===== config.mk =====
export PLATFORM = asap7
export DESIGN_NAME = period_generator
export DESIGN_NICKNAME = d
export VERILOG_FILES = /design/src/rtl/period_gen_pkg.sv /design/src/rtl/period_generator.sv
export SDC_FILE = /design/constraint.sdc
export NUM_CORES = 1
export LEC_CHECK = 0
export ABC_CLOCK_PERIOD_IN_PS = 305
export BUFFER_PORTS_ARGS = -buffer_cell BUFx2_ASAP7_75t_R
export CAP_MARGIN = 5
export CORE_MARGIN = 2.5
export CORE_UTILIZATION = 60
export CORNER = BC
export DETAILED_ROUTE_END_ITERATION = 7
export GPL_TIMING_DRIVEN = 1
export HOLD_SLACK_MARGIN = 3.0
export PLACE_DENSITY = 0.85
export SYNTH_ARGS = -nofsm -noshare
export SYNTH_HDL_FRONTEND = slang
export SYNTH_SLANG_ARGS = --single-unit

===== constraint.sdc =====
# times in ps, capacitances in fF
create_clock -name clk_i -period 305 [get_ports clk_i]
set_input_delay 30.5 -clock clk_i [delete_from_list [all_inputs] [get_ports clk_i]]
set_output_delay 30.5 -clock clk_i [all_outputs]
set_load 5 [all_outputs]

===== src/rtl/period_gen_pkg.sv =====
// Shared types and default widths for the period generator.
package period_gen_pkg;

  localparam int PERIOD_W_DEFAULT = 16;
  localparam int BURST_W_DEFAULT  = 8;

  typedef enum logic [1:0] {
    IDLE = 2'd0,
    RUN  = 2'd1,
    DONE = 2'd2
  } state_e;

endpackage


===== src/rtl/period_generator.sv =====
// Programmable tick generator: emits tick_o every period cycles, either for a
// fixed burst (followed by a one-cycle done_o) or continuously until stop_i.
module period_generator
  import period_gen_pkg::*;
#(
  parameter int PERIOD_W = PERIOD_W_DEFAULT,
  parameter int BURST_W  = BURST_W_DEFAULT
) (
  input  logic                clk_i,
  input  logic                reset_ni,
  input  logic                start_i,
  input  logic                stop_i,
  input  logic [PERIOD_W-1:0] period_i,
  input  logic [BURST_W-1:0]  num_ticks_i,
  output logic                tick_o,
  output logic                busy_o,
  output logic                done_o,
  output logic [BURST_W-1:0]  tick_count_o,
  output logic [1:0]          state_o
);

  // Handshake: start_i is a level request accepted on any edge seen in IDLE;
  // stop_i is honoured only in RUN and wins over a tick due that same cycle.

  state_e              state_q, state_d;
  logic [PERIOD_W-1:0] cnt_q, cnt_d;
  logic [PERIOD_W-1:0] period_q, period_d;
  logic [BURST_W-1:0]  burst_q, burst_d;
  logic [BURST_W-1:0]  tick_count_q, tick_count_d;

  logic [PERIOD_W-1:0] eff_period;
  logic [BURST_W-1:0]  count_inc;
  logic                tick_due;

  assign eff_period = (period_i == '0) ? PERIOD_W'(1) : period_i;
  assign count_inc  = tick_count_q + BURST_W'(1);
  assign tick_due   = (state_q == RUN) && (cnt_q == '0);

  always_ff @(posedge clk_i or negedge reset_ni) begin
    if (!reset_ni) begin
      state_q      <= IDLE;
      cnt_q        <= '0;
      period_q     <= PERIOD_W'(1);
      burst_q      <= '0;
      tick_count_q <= '0;
    end else begin
      state_q      <= state_d;
      cnt_q        <= cnt_d;
      period_q     <= period_d;
      burst_q      <= burst_d;
      tick_count_q <= tick_count_d;
    end
  end

  always_comb begin
    state_d      = state_q;
    cnt_d        = cnt_q;
    period_d     = period_q;
    burst_d      = burst_q;
    tick_count_d = tick_count_q;
    case (state_q)
      IDLE: begin
        if (start_i) begin
          state_d      = RUN;
          period_d     = eff_period;
          burst_d      = num_ticks_i;
          cnt_d        = eff_period - PERIOD_W'(1);
          tick_count_d = '0;
        end
      end
      RUN: begin
        if (stop_i) begin
          state_d = IDLE;
        end else if (tick_due) begin
          cnt_d        = period_q - PERIOD_W'(1);
          tick_count_d = count_inc;
          // A zero burst length never matches, so continuous mode runs on.
          if ((burst_q != '0) && (count_inc == burst_q)) begin
            state_d = DONE;
          end
        end else begin
          cnt_d = cnt_q - PERIOD_W'(1);
        end
      end
      DONE: begin
        state_d = IDLE;
      end
      default: begin
        state_d = IDLE;
      end
    endcase
  end

  assign tick_o       = tick_due && !stop_i;
  assign done_o       = (state_q == DONE);
  assign busy_o       = (state_q != IDLE);
  assign tick_count_o = tick_count_q;
  assign state_o      = state_q;

endmodule


# == Word-level counts from Yosys, hierarchy flattened ==
# Index checks and enable logic that the tools add are counted.
# classes
add_sub_neg,4
n_mux,14
n_eq_ne,8
n_reduce_logical,14
# op_table
operator,n
two-way mux 16 bit,4
"subtractor 16 x 1 -> 16 bit, second input constant",3
logical NOT 16 bit,2
one-hot mux 16 bit (2 select lines),1
two-way mux 8 bit,3
one-hot mux 8 bit (2 select lines),1
"adder 8 x 1 -> 8 bit, second input constant",1
== test 8 bit,1
two-way mux 2 bit,4
nonzero test 8 bit,1
"inequality test 2 bit, second input constant",3
AND reduction 3 bit,2
one-hot mux 2 bit (2 select lines),1
AND reduction 4 bit,1
nonzero test 2 bit,2
logical AND 1 bit,3
"inequality test 3 x 2 -> 1 bit, second input constant",1
"inequality test 3 bit, second input constant",1
"== test 2 x 1 -> 1 bit, second input constant",1
"== test 2 bit, second input constant",1
logical NOT 2 bit,1
AND reduction 2 bit,1
logical NOT 1 bit,1
# word_totals
in_bits,28
wordCells,45
output_inout_bits,13
reg_bits,50

# == Depth between registers and ports, before layout ==
# Gate-level depths: netlist of the first run.
# logic_depth
word_depth,7
mapped_depth,10
depth_no_buf,7

# == Worst setup path after synthesis of the first run ==
# No wires, ideal clock.
# synth_path
kind,register to register
startpoint,reg cnt_q[2]
endpoint,reg cnt_q[15]
path_stages_with_launch,9
required_ps,290.2
synth_period_minus_slack_ps,241.1
slack_ps,63.9
setup_time_ps,14.8
n_path_buf,1
t_arrival_ps,226.4
cell_sequence,DFFASRHQNx1 AND4x1 AND4x1 AO21x1 AO211x2 OR4x1 BUFx6f OA21x2 OA31x2
# synth_via
elab_chain_cells,5
word_cells_on_any_way,6
cone_classes,1 x add/sub; 3 x mux; 2 x reduce/logical
# synth_rtl
element,line,text
from (decl),period_generator.sv:26,"logic [PERIOD_W-1:0] cnt_q, cnt_d;"
from (signal assigned),period_generator.sv:48,cnt_q <= cnt_d;
branches (longest 2 deep; another with subtractor 16 x 1 -> 16 bit),--,
two-way mux 16 bit (*),period_generator.sv:74,end else if (tick_due) begin
two-way mux 16 bit (*),period_generator.sv:72,if (stop_i) begin
one-hot mux 16 bit (2 select lines) (*),period_generator.sv:61,case (state_q)
# Every way passes the cells marked *. The select of a mux whose other input is x is not followed.
# A chain may end at the register's enable or synchronous reset.

# == Worst setup path after layout of the first run ==
# layout_path
startpoint,reg cnt_q[11]
endpoint,reg cnt_q[15]
# The elaborated chain is that of the path after synthesis.

==> impl.org, run 1 <==
** Outcome
- Outcome :: finished, final reports clean

** Pwr
- The share of total power dissipated in sequential elements is 0.412.
- Clk network pwr share :: 0.140
- The analysis attributes to cell leakage a power of 27.6 nW.
- VDD sags by at most about 4.2 mV.
- Internal power comes to 483 µW.
- Of the total power, combinational logic draws 0.448.
- Switching share of power :: 0.377
- In this run the power density over the cells is 13,800 mW/mm².
- Summed over all nets, the switching power comes to 292 µW.

** Route
- Final routed DRC violation total :: 0
- Vias per std cell :: slightly above 7
- TritonRoute pass-1 iters :: 4
- Antenna violation net count after detailed routing :: 0
- In this run, the number of DRC markers left after iteration 0 of detailed routing was 98.
- The detailed router placed between 3,000 and 4,000 vias in this run.
- Final routed wire length divided by cell count :: 2.02 µm
- Summed over all layers, the routed wires come to 1.07 mm.

** Clock network
- TritonCTS built the clock tree.
- TritonCTS buffer count :: 5
- Worst-path clk slew :: 33 ps
- H-Tree Depth :: 2
- Number of gates resized after cts :: 0
- Clock root buffer master :: BUFx2
- Clock latency on the worst-skew pair, taken at its later pin, is 42 ps.
- The clock net in this run drives a total of 50 sinks.
- Counting along the longest clock path gives a buffer depth of 2.

** Die
- In this run the horizontal extent of the chip is 14.1 µm.
- The total area inside the core boundary comes to 77.9 µm².
- For this configuration, the core starts out at a cell density of 0.638.
- DIE AREA :: 199 µm²
- 41 I/O pins were placed.
- The floorplan has 32 rows.
- Die height :: between 10 and 15 µm

** Placement
- DP Wirelength :: 834 µm
- Input and output buffers added on the ports amount to 40.
- Final weighted congestion of routability-driven global placement :: 0.579
- Placed cell count :: 514

** Timing
- After routing, the total negative slack on setup checks comes to 0 ps.
- Worst rel slew slack :: 0.725
- The number of endpoints with negative hold slack in the final report came to 0.
- Timing-limited maximum frequency :: 3.38 GHz
- The number of pins exceeding their max-slew limit in the final report is 0.
- For the finished layout, the period the worst path requires is 296 ps.
- Final-report setup violation count :: 0
- RSZ-0062 raised after global routing :: false
- In the finished design, the share of the clock period the worst path needs comes to 0.971.
- Tightest Pin Transition :: 88.1 ps
- Fin Clk Skew :: 5.29 ps

** Worst setup path
- Category of the worst setup path launch point :: register
- Data on the critical path is required at its endpoint by 335 ps.
- The critical path in this run is classified as register to register.
- Critical Path Sink Type :: register
- Along the worst path, the maximum fanout reaches 12.
- For the worst setup path, the data arrival time is ~330 ps.

** Finish
- In the final design database the tool counted 493 nets.
- In the final layout, the share of cells above drive strength 1 is 0.305.
- Finished Layout Cells :: between 500 and 600
- 0 antenna diodes ended up in the layout.
- Count of fill cells added during filler insertion :: 427
- In the layout the commonest cells are AO21x1 (55), BUFx2 (55), DFFASRHQNx1 (50), TIEHIx1 (50), INVx1 (44).
- From synthesis to final layout, the design area changed by 13.2%.

** Logic synthesis
- The most used flip-flop cell after synthesis is DFFASRHQNx1.
- After synthesis, the share of flip-flops with an asynchronous set or reset is 1.00.
- Seq/Total Area, Yosys :: 0.381
- In the synthesized netlist, the number of instances is 376.
- Each instance of the synthesized netlist takes up on average ~0.13 µm².
- Number of unique standard cell types used by synthesis :: 39
- The mapped netlist covers a little under 50 µm².
- For this run, the number of Yosys warnings is 1.
- After synthesis the netlist holds a flip-flop and latch count of 50.

** GRT
- Overall Global Routing Usage :: 0.0651
- The via count of the first global-routing pass is 3,443.
- The first global-routing pass estimated approximately 1.7 mm of wire.
- Entering global routing, the biggest net connects 27 pins.
- Global routing finished with a remaining overflow of 0.

** Hold path
- In this run the worst hold path is classified as input pin to register.

** Flow run
- Max-cap violations in this run came to 0.
[cell usage after synthesis (2+ instances only)]
master / number / area [µm²]
BUFx2: 12 / 0.875
AO221x1: 3 / 0.437
OR2x2: 7 / 0.612
NAND2x1: 16 / 1.40
NOR2x1: 20 / 1.75
BUFx6f: 4 / 0.583
AND3x1: 21 / 1.84
NOR3x1: 3 / 0.481
AND2x2: 23 / 2.01
DFFASRHQNx1: 50 / 19.0
AND4x1: 10 / 1.02
OA31x2: 3 / 0.656
OA211x2: 4 / 0.467
OR4x1: 8 / 0.816
BUFx3: 6 / 0.525
OA22x2: 12 / 1.75
OAI21x1: 2 / 0.233
OR3x1: 23 / 2.01
OA21x2: 10 / 1.02
AND5x1: 10 / 1.17
INVx1: 44 / 1.92
XNOR2x2: 9 / 1.44
AO21x1: 55 / 4.81
XOR2x2: 3 / 0.481
AOI21x1: 4 / 0.467
[worst paths after layout]
check                                       from  depth (start not counted)  slack [ps]                          end
max                        cnt_q[11]$_DFFE_PN0P_                          7           9        cnt_q[15]$_DFFE_PN0P_
min                                       stop_i                          3           5       state_o[1]$_DFFE_PN0P_
max reg2reg                cnt_q[11]$_DFFE_PN0P_                          7           9        cnt_q[15]$_DFFE_PN0P_
min reg2reg                 cnt_q[2]$_DFFE_PN0P_                          1          47         cnt_q[2]$_DFFE_PN0P_
max in group asynchronous               reset_ni                          3         232  tick_count_o[0]$_DFFE_PN0P_
min in group asynchronous               reset_ni                          2           7      period_q[5]$_DFFE_PN0P_
[cell type report]
class                   instances  area [µm²]  area share
clock buffers                   7       0.510     0.00907
flip-flops and latches         50        19.0       0.337
clock inverters                 1      0.0729     0.00130
inverters                      46        2.14      0.0381
tie cells                      50        2.19      0.0389
multi-input cells             256        26.4       0.468
well taps                      64        1.87      0.0332
repair buffers                 56        4.20      0.0746
[per-layer routing]
| metal | global-route usage | wire (µm) |
|---|---|---|
| M2 | 0.154 | 399 |
| M3 | 0.127 | 505 |
| M4 | 0.0197 | 134 |
| M5 | 0.0149 | 32 |
| M6 | 0 | 0 |
| M7 | 0 | 0 |
[cells by family after synthesis]
| group | synth area share |
|---|---|
| other | 0.000879 |
| buffers and inverters | 0.0882 |
| XOR/XNOR | 0.0422 |
| flip-flops | 0.381 |
| AO/OA/AOI/OAI | 0.211 |
| AND/OR/NAND/NOR | 0.277 |
[stage by stage]
| step | setup WS (ps) | power [mW] | util | hold slack, ps | cell area (µm²) |
|---|---|---|---|---|---|
| CTS | 11.4 | 0.773 | 0.722 | 4.61 | 56.3 |
| floorplan | 63.9 | 0.621 | - | 4.71 | 51.9 |
| global placement | 22.4 | 0.660 | 0.708 | 45.1 | 55.1 |
| detailed placement | 18.4 | 0.665 | 0.708 | 45.1 | 55.1 |
| global route | 4.40 | 0.798 | 0.722 | 4.58 | 56.3 |
| finish | 8.90 | 0.775 | 0.722 | 5.15 | 56.3 |
[sequential cells by signal, summed over array words and instances, names as in the netlist]
| signal | count |
|---|---|
| cnt_q | 16 |
| period_q | 16 |
| burst_q | 8 |
| tick_count_o | 8 |
| state_o | 2 |
[power by group through the flow]
| stage | Sequential (mW) | Clock (mW) | Combinational [mW] |
|---|---|---|---|
| after CTS | 0.319 | 0.110 | 0.343 |
| after floorplan | 0.316 | 0 | 0.305 |
| after global placement | 0.323 | 0 | 0.336 |
| final | 0.319 | 0.109 | 0.347 |
| after detailed placement | 0.325 | 0 | 0.340 |
| after global routing | 0.323 | 0.116 | 0.359 |
[critical path, stage by stage (launching register included)]
cell,delay [ps]
DFFASRHQNx1,53
AND4x2,43
AND4x1,40
AO21x1,23
AO211x2,30
OR4x1,44
OA21x2,29
OA31x2,19
[timing repair]
| item | CTS | global route |
|---|---|---|
| hold buffers | 8 | 0 |
| endpoints found under the hold margin | 31 | 0 |
| setup buffers | 0 | 0 |
(Power assumes the default switching activity.)
==> run 2, diff against run 1 <==
--- a/config.mk
+++ b/config.mk
@@ -8,13 +8,13 @@
 export ABC_CLOCK_PERIOD_IN_PS = 305
 export BUFFER_PORTS_ARGS = -buffer_cell BUFx2_ASAP7_75t_R
 export CAP_MARGIN = 5
-export CORE_MARGIN = 2.5
-export CORE_UTILIZATION = 60
+export CORE_UTILIZATION = 61
 export CORNER = BC
+export CTS_BUF_LIST = BUFx4_ASAP7_75t_R
 export DETAILED_ROUTE_END_ITERATION = 7
 export GPL_TIMING_DRIVEN = 1
 export HOLD_SLACK_MARGIN = 3.0
-export PLACE_DENSITY = 0.85
+export PLACE_DENSITY = 0.86
 export SYNTH_ARGS = -nofsm -noshare
 export SYNTH_HDL_FRONTEND = slang
 export SYNTH_SLANG_ARGS = --single-unit
==> impl.org, run 2 (synthesis gave the netlist of run 1 again) <==
** Outcome
- Outcome :: finished, final reports clean

** Timing
- The final setup violation count was 0 (unchanged).
- Smallest hold slack :: 4.47 ps (-0.684 ps)
- Setup repair after global routing left no endpoint under its margin.
- The number of endpoints with negative hold slack in the final report is 0 (unchanged).
- The shortest period the worst path allows was 295 ps (-1.41 ps).
- The fmax was 3.39 GHz (+0.48%).
- Fin Clk Skew :: 3.46 ps (-1.83 ps)
- The final cycle utilization of the critical path is 0.966 (-0.00462).
- The number of pins exceeding their max-slew limit in the final report came to 0 (unchanged).
- Setup TNS :: 0 ps (unchanged)
- Worst rel slew slack :: 0.464 (-0.260)
- Tightest Pin Transition :: 171 ps (+83.3 ps)

** Finish
- Most common cell after layout, fill and taps aside :: AO21x1
- Final instance area :: 56.4 µm² (+0.16%)
- The area growth from synthesis to layout is 13.3%.
- In the layout the commonest cells are AO21x1 (55), DFFASRHQNx1 (50), TIEHIx1 (50), BUFx2 (47), INVx1 (44).
- Count of fill cells added during filler insertion :: 439 (+2.8%)
- Area occupied by multi-input gates :: 26.4 µm² (unchanged)
- Fraction of layout cells with a size suffix above 1 :: 0.303 (-0.00150)
- The largest registers in the layout are cnt_q: 16 flops, period_q: 16 flops.
- The total area of sequential cells is 19.0 µm² (unchanged).
- The total inserted antenna cells was 0 (unchanged).
- The net count reported at finish is 492 (-0.20%).

** Pwr
- Seq pwr share :: 0.403 (-0.009)
- The net switching power of the design came to 294 µW (+0.53%).
- Logic gate share of total power :: 0.440 (-0.008)
- Power Internal :: 493 µW (+2.1%)
- Maximum vdd drop :: 4.34 mV (+2.3%)
- Power per unit of standard cell area :: 14,000 mW/mm² (+1.4%)
- Leakage power figure :: 27.7 nW (+0.38%)
- Switching share of power :: 0.373 (-0.00371)
- The overall power is 787 µW (+1.5%).
- The clock share of power came to 0.156 (+0.016).

** Worst setup path
- Cells along the critical path :: AND4x2 > AND4x1 > AO21x1 > AO211x2 > OR4x1 > OA21x2 > OA31x2
- The top fanout value on the critical path is 12 (unchanged).
- CP max stage delay :: 50 ps (-3 ps)
- The endpoint arrival time on the critical path was 326 ps (about the same).
- On the critical path, the stage with the largest delay is an instance of DFFASRHQNx1.
- Critical Path Sink Type :: register
- Worst reg-to-reg setup slack :: 10 ps (about the same)
- The setup path with the least slack is of type register to register.
- The worst setup path is launched from a register.
- Worst endpoint required time :: 336 ps (about the same)

** Clock network
- Insertion delay of the later-clocked pin in the worst-skew pair :: 44 ps (+2 ps)
- TritonCTS built the clock tree.
- Number of buffers between clock root and the deepest sink :: 2 (unchanged)
- Clock root buffer master :: BUFx4
- The CTS buffer count came to 5 (unchanged).
- Number of setup buffers added after CTS :: 0 (unchanged)
- The count of H-tree levels built during CTS came to 2 (unchanged).
- The clock net sink count is 50 (unchanged).
- Worst-path clk slew :: 22 ps (-12 ps)

** Die
- The placement row count was 33 (+3.1%).
- The die outline area is 122 µm² (-39%).
- The number of placed I/O pins is 41 (unchanged).
- Die height :: 11.0 µm (-22%)
- The starting density of the core came to 0.623 (-0.0156).
- Die boundary width :: 11.0 µm (-22%)
- Placeable core area :: 79.9 µm² (+2.5%)

** Route
- M3 routed wirelength :: 497 µm (-1.6%)
- The routed wirelength normalized by instance count was 1.92 µm (-5.1%).
- Starting DRC count in detailed routing :: 153 (+56%)
- The M2 layer wirelength in the final routing came to 360 µm (-9.8%).
- Final routed DRC violation total :: 0 (unchanged)
- The detailed-routed wire length on M4 is 138 µm (+3.0%).
- The total wirelength of the detailed-routed design is 1.02 mm (-4.9%).
- The via count normalized by instance count is 7.21 (+1.9%).
- The via total after detailed routing was 3,831 (+2.1%).
- TritonRoute pass-1 iters :: 4 (unchanged)
- Antenna violation net count after detailed routing :: 0 (unchanged)
- Signal routing reaches up to M5.

** GRT
- Number of global-route vias before repair :: 3,534 (+2.6%)
- The maximum number of pins on one net before global-route repair was 51 (+89%).
- Overall Global Routing Usage :: 0.105 (+0.0401)
- Final global-route overflow total :: 0 (unchanged)
- Global-route wire length before repair :: 1.67 mm (-2.1%)

** Placement
- The half-perimeter wire length of the detailed placement result came to 764 µm (-8.3%).
- Buffers added on ports :: 40 (unchanged)
- The placed cell area came to 55.2 µm² (+0.11%).
- Final weighted congestion of routability-driven global placement :: 0.585 (+0.97%)

** Flow run
- The reported max-cap violation count was 0 (unchanged).

** Hold path
- HP Class :: input pin to register
-- run 2: worst paths after layout --
path / startpoint / end / cells after the start
max: cnt_q[11]$_DFFE_PN0P_ / cnt_q[15]$_DFFE_PN0P_ / 7
min: stop_i / state_o[1]$_DFFE_PN0P_ / 3
max reg2reg: cnt_q[11]$_DFFE_PN0P_ / cnt_q[15]$_DFFE_PN0P_ / 7
min reg2reg: cnt_q[2]$_DFFE_PN0P_ / cnt_q[2]$_DFFE_PN0P_ / 1
max in group asynchronous: reset_ni / period_q[0]$_DFFE_PN1P_ / 1
min in group asynchronous: reset_ni / tick_count_o[2]$_DFFE_PN0P_ / 1
-- run 2: routing by layer --
metal  up-vias  track usage
M1        1428            -
M2        2078        0.258
M3         294        0.211
M4          31       0.0237
M5           0       0.0201
M6           0            0
M7           -            0
-- run 2: per-stage QoR --
stage / instances / util / worst slack (ps)
after floorplan: 425 / - / 63.9
after detailed placement: 516 / 0.691 / 18.9
after CTS: 531 / 0.706 / 14.6
final: 531 / 0.706 / 10.3
after global placement: 516 / 0.691 / 22.1
after global routing: 531 / 0.706 / 5.40
-- run 2: repair_timing --
| item | CTS | global route |
|---|---|---|
| gates resized for setup | 0 | 0 |
| hold buffers | 7 | 0 |
| hold endpoints to repair | 7 | 0 |
-- run 2: critical path: cells and delay by family (launching register included) --
kind	cells	cell delay, ps
AND/OR/NAND/NOR	3	126
flip-flops	1	50
AO/OA/AOI/OAI	4	100
-- run 2: area by class of cell --
type / instances / area share
timing repair buffer: 55 / 0.0732
tie: 50 / 0.0388
tap: 66 / 0.0341
multi-input combinational: 256 / 0.468
sequential: 50 / 0.336
clock buffer: 5 / 0.00905
clock inverter: 3 / 0.00310
inverter: 46 / 0.0380
-- run 2: power by group through the flow --
stage / Sequential (mW) / Combinational [mW] / Clock [mW]
finish: 0.318 / 0.347 / 0.123
CTS: 0.317 / 0.344 / 0.123
floorplan: 0.316 / 0.305 / 0
detailed placement: 0.324 / 0.341 / 0
global route: 0.320 / 0.360 / 0.129
global placement: 0.322 / 0.337 / 0
==> run 3, diff against run 2 <==
--- a/config.mk
+++ b/config.mk
@@ -14,7 +14,7 @@
 export DETAILED_ROUTE_END_ITERATION = 7
 export GPL_TIMING_DRIVEN = 1
 export HOLD_SLACK_MARGIN = 3.0
-export PLACE_DENSITY = 0.86
+export PLACE_DENSITY = 0.81
 export SYNTH_ARGS = -nofsm -noshare
 export SYNTH_HDL_FRONTEND = slang
 export SYNTH_SLANG_ARGS = --single-unit
==> impl.org, run 3 (synthesis gave the netlist of run 1 again) <==
** Outcome
- Outcome :: finished, final reports clean

** Clock network
- The post-CTS setup buffer count came to 0 (unchanged).
- The number of gates resized after CTS is 0 (unchanged).
- The count of H-tree levels built during CTS was 2 (unchanged).
- Number of buffers inserted by hold repair at cts :: 9 (+2)
- Insertion delay of the later-clocked pin in the worst-skew pair :: 44 ps (about the same)
- The clock net sink count came to 50 (unchanged).
- The CTS buffer count came to 5 (unchanged).
- Worst-path clk slew :: 23 ps (about the same)
- The maximum number of buffers from clock root to sink is 2 (unchanged).
- CTS tree :: built
- The tree is rooted in a BUFx4.

** Timing
- Fin Clk Skew :: 3.32 ps (-0.137 ps)
- RSZ-0062 raised after global routing :: false
- The number of pins exceeding their max-slew limit in the final report came to 0 (unchanged).
- Post-route fraction of the period consumed by the critical path :: 0.962 (-0.00443)
- Tightest Pin Transition :: 102 ps (-69.7 ps)
- The fmax is 3.41 GHz (+0.46%).
- The worst-case headroom to the max-slew limit is 0.682 (+0.218).
- The setup TNS came to 0 ps (unchanged).
- Final-report setup violation count :: 0 (unchanged)
- The number of endpoints with negative hold slack in the final report is 0 (unchanged).
- The worst hold margin is 6.18 ps (+1.72 ps).
- Time the worst path needs with I/O delays and setup :: 293 ps (-1.35 ps)

** Worst setup path
- Critical Path Sink Type :: register
- The endpoint identified for the worst register-to-register timing path is cnt_q[15]$_DFFE_PN0P_.
- The endpoint arrival time on the critical path is 325 ps (about the same).
- The worst setup path is launched from a register.
- The worst path required time came to 337 ps (about the same).
- The top fanout value on the critical path was 12 (unchanged).
- Worst reg-to-reg setup slack :: 12 ps (about the same)
- The depth of the most critical reg-to-reg path was 7 (unchanged).
- Startpoint of the worst-slack reg-to-reg timing path :: cnt_q[11]$_DFFE_PN0P_
- The critical path in this run is classified as register to register.

** Finish
- The share of the core filled with cells was 0.709 (+0.00347).
- # nets final :: 494 (+0.41%)
- P&R area growth vs syn :: 13.9%
- The total inserted antenna cells was 0 (unchanged).
- The fraction of layout cells with a size suffix above 1 came to 0.306 (+0.00298).
- The largest registers in the layout are cnt_q: 16 flops, period_q: 16 flops.
- Top library cells by usage in the layout, fill and taps aside :: AO21x1 (55), DFFASRHQNx1 (50), TIEHIx1 (50), BUFx2 (49), INVx1 (44)
- Most common cell after layout, fill and taps aside :: AO21x1

** Route
- The post-detailed-route count of antenna-violating nets is 0 (unchanged).
- Vias per std cell :: 7.21 (about the same)
- The total wirelength of the detailed-routed design came to 1.02 mm (+0.20%).
- Final routed wire length divided by cell count :: 1.91 µm (-0.18%)
- Final routed DRC violation total :: 0 (unchanged)
- Starting DRC count in detailed routing :: 82 (-46%)
- The via total after detailed routing is 3,845 (+0.37%).
- TritonRoute pass-1 iters :: 2 (-2)

** Die
- The placement row count came to 33 (unchanged).
- DIE AREA :: 122 µm² (unchanged)
- Initial Util :: 0.623 (unchanged)
- The width of the chip is 11.0 µm (unchanged).
- Die height :: 11.0 µm (unchanged)
- Boundary pin count :: 41 (unchanged)
- Placeable core area :: 79.9 µm² (unchanged)

** GRT
- The maximum number of pins on one net before global-route repair was 29 (-43%).
- The via count of the first global-routing pass is 3,396 (-3.9%).
- Final global-route overflow total :: 0 (unchanged)
- The wire length of the first global-routing pass is 1.63 mm (-2.4%).
- Overall Global Routing Usage :: 0.104 (-0.00122)

** Pwr
- The largest vdd supply drop is 3.91 mV (-9.9%).
- Leakage power figure :: 28.0 nW (+0.84%)
- Power per unit of standard cell area :: 14,100 mW/mm² (+0.72%)

** Flow run
- The reported max-cap violation count is 0 (unchanged).

** Placement
- The number of buffer cells added on primary ports came to 40 (unchanged).
- Final weighted congestion of routability-driven global placement :: 0.549 (-6.1%)
- The half-perimeter wire length of the detailed placement result was 757 µm (-0.88%).

** Hold path
- HP Class :: input pin to async pin
-- run 3: cell count changes in the layout (fill, tap and decap cells not counted) --
cell	before	now
INVx2	3	0
BUFx2	47	49
INVx4	0	2
BUFx3	8	7
BUFx6f	0	1
INVx3	0	1
-- run 3: area by class of cell --
type / instances / area [µm²]
timing repair buffer: 57 / 4.33
clock inverter: 3 / 0.248
tap: 66 / 1.92
tie: 50 / 2.19
multi-input combinational: 256 / 26.4
inverter: 46 / 2.14
clock buffer: 5 / 0.510
fill: 451 / 23.2
sequential: 50 / 19.0
-- run 3: per-layer routing --
layer  routed length, µm  share of wire  GRT usage
M2                   393           0.39      0.267
M3                   474           0.46      0.200
M4                   129           0.13     0.0217
M7                     0              0          0
M5                    23          0.023     0.0208
M6                     0              0          0
-- run 3: worst max-delay path, cell delays in order (launching register included) --
cell and delay [ps]:
DFFASRHQNx1 50, AND4x2 43, AND4x1 41, AO21x1 23, AO211x2 29, OR4x1 43, OA21x2 28, OA31x2 19
-- run 3: power by group --
| part | switching [mW] | total, mW | leakage [nW] | internal (mW) |
|---|---|---|---|---|
| clock | 0.0850 | 0.131 | 0.560 | 0.0457 |
| sequential | 0.0400 | 0.317 | 5.67 | 0.276 |
| combinational | 0.175 | 0.350 | 21.7 | 0.174 |
| total | 0.300 | 0.797 | 28.0 | 0.497 |
-- run 3: per-stage QoR --
step                setup slack (ps)  instance area (µm²)  instances  total power, mW
floorplan                       63.9                 51.9        425            0.621
global placement                24.0                 55.2        516            0.660
detailed placement              18.6                 55.2        516            0.664
CTS                             15.2                 56.7        533            0.794
global route                    7.76                 56.7        533            0.819
finish                          11.7                 56.7        533            0.797
-- run 3: worst max-delay path by stage --
stage	from	to	slack (ps)	depth (start not counted)
global placement	cnt_q[11]$_DFFE_PN0P_	cnt_q[15]$_DFFE_PN0P_	24	7
CTS	cnt_q[11]$_DFFE_PN0P_	cnt_q[15]$_DFFE_PN0P_	15	7
detailed placement	cnt_q[11]$_DFFE_PN0P_	cnt_q[15]$_DFFE_PN0P_	19	7
global route	cnt_q[11]$_DFFE_PN0P_	cnt_q[15]$_DFFE_PN0P_	8	7
finish	cnt_q[11]$_DFFE_PN0P_	cnt_q[15]$_DFFE_PN0P_	12	7
floorplan	cnt_q[2]$_DFFE_PN0P_	cnt_q[15]$_DFFE_PN0P_	64	8
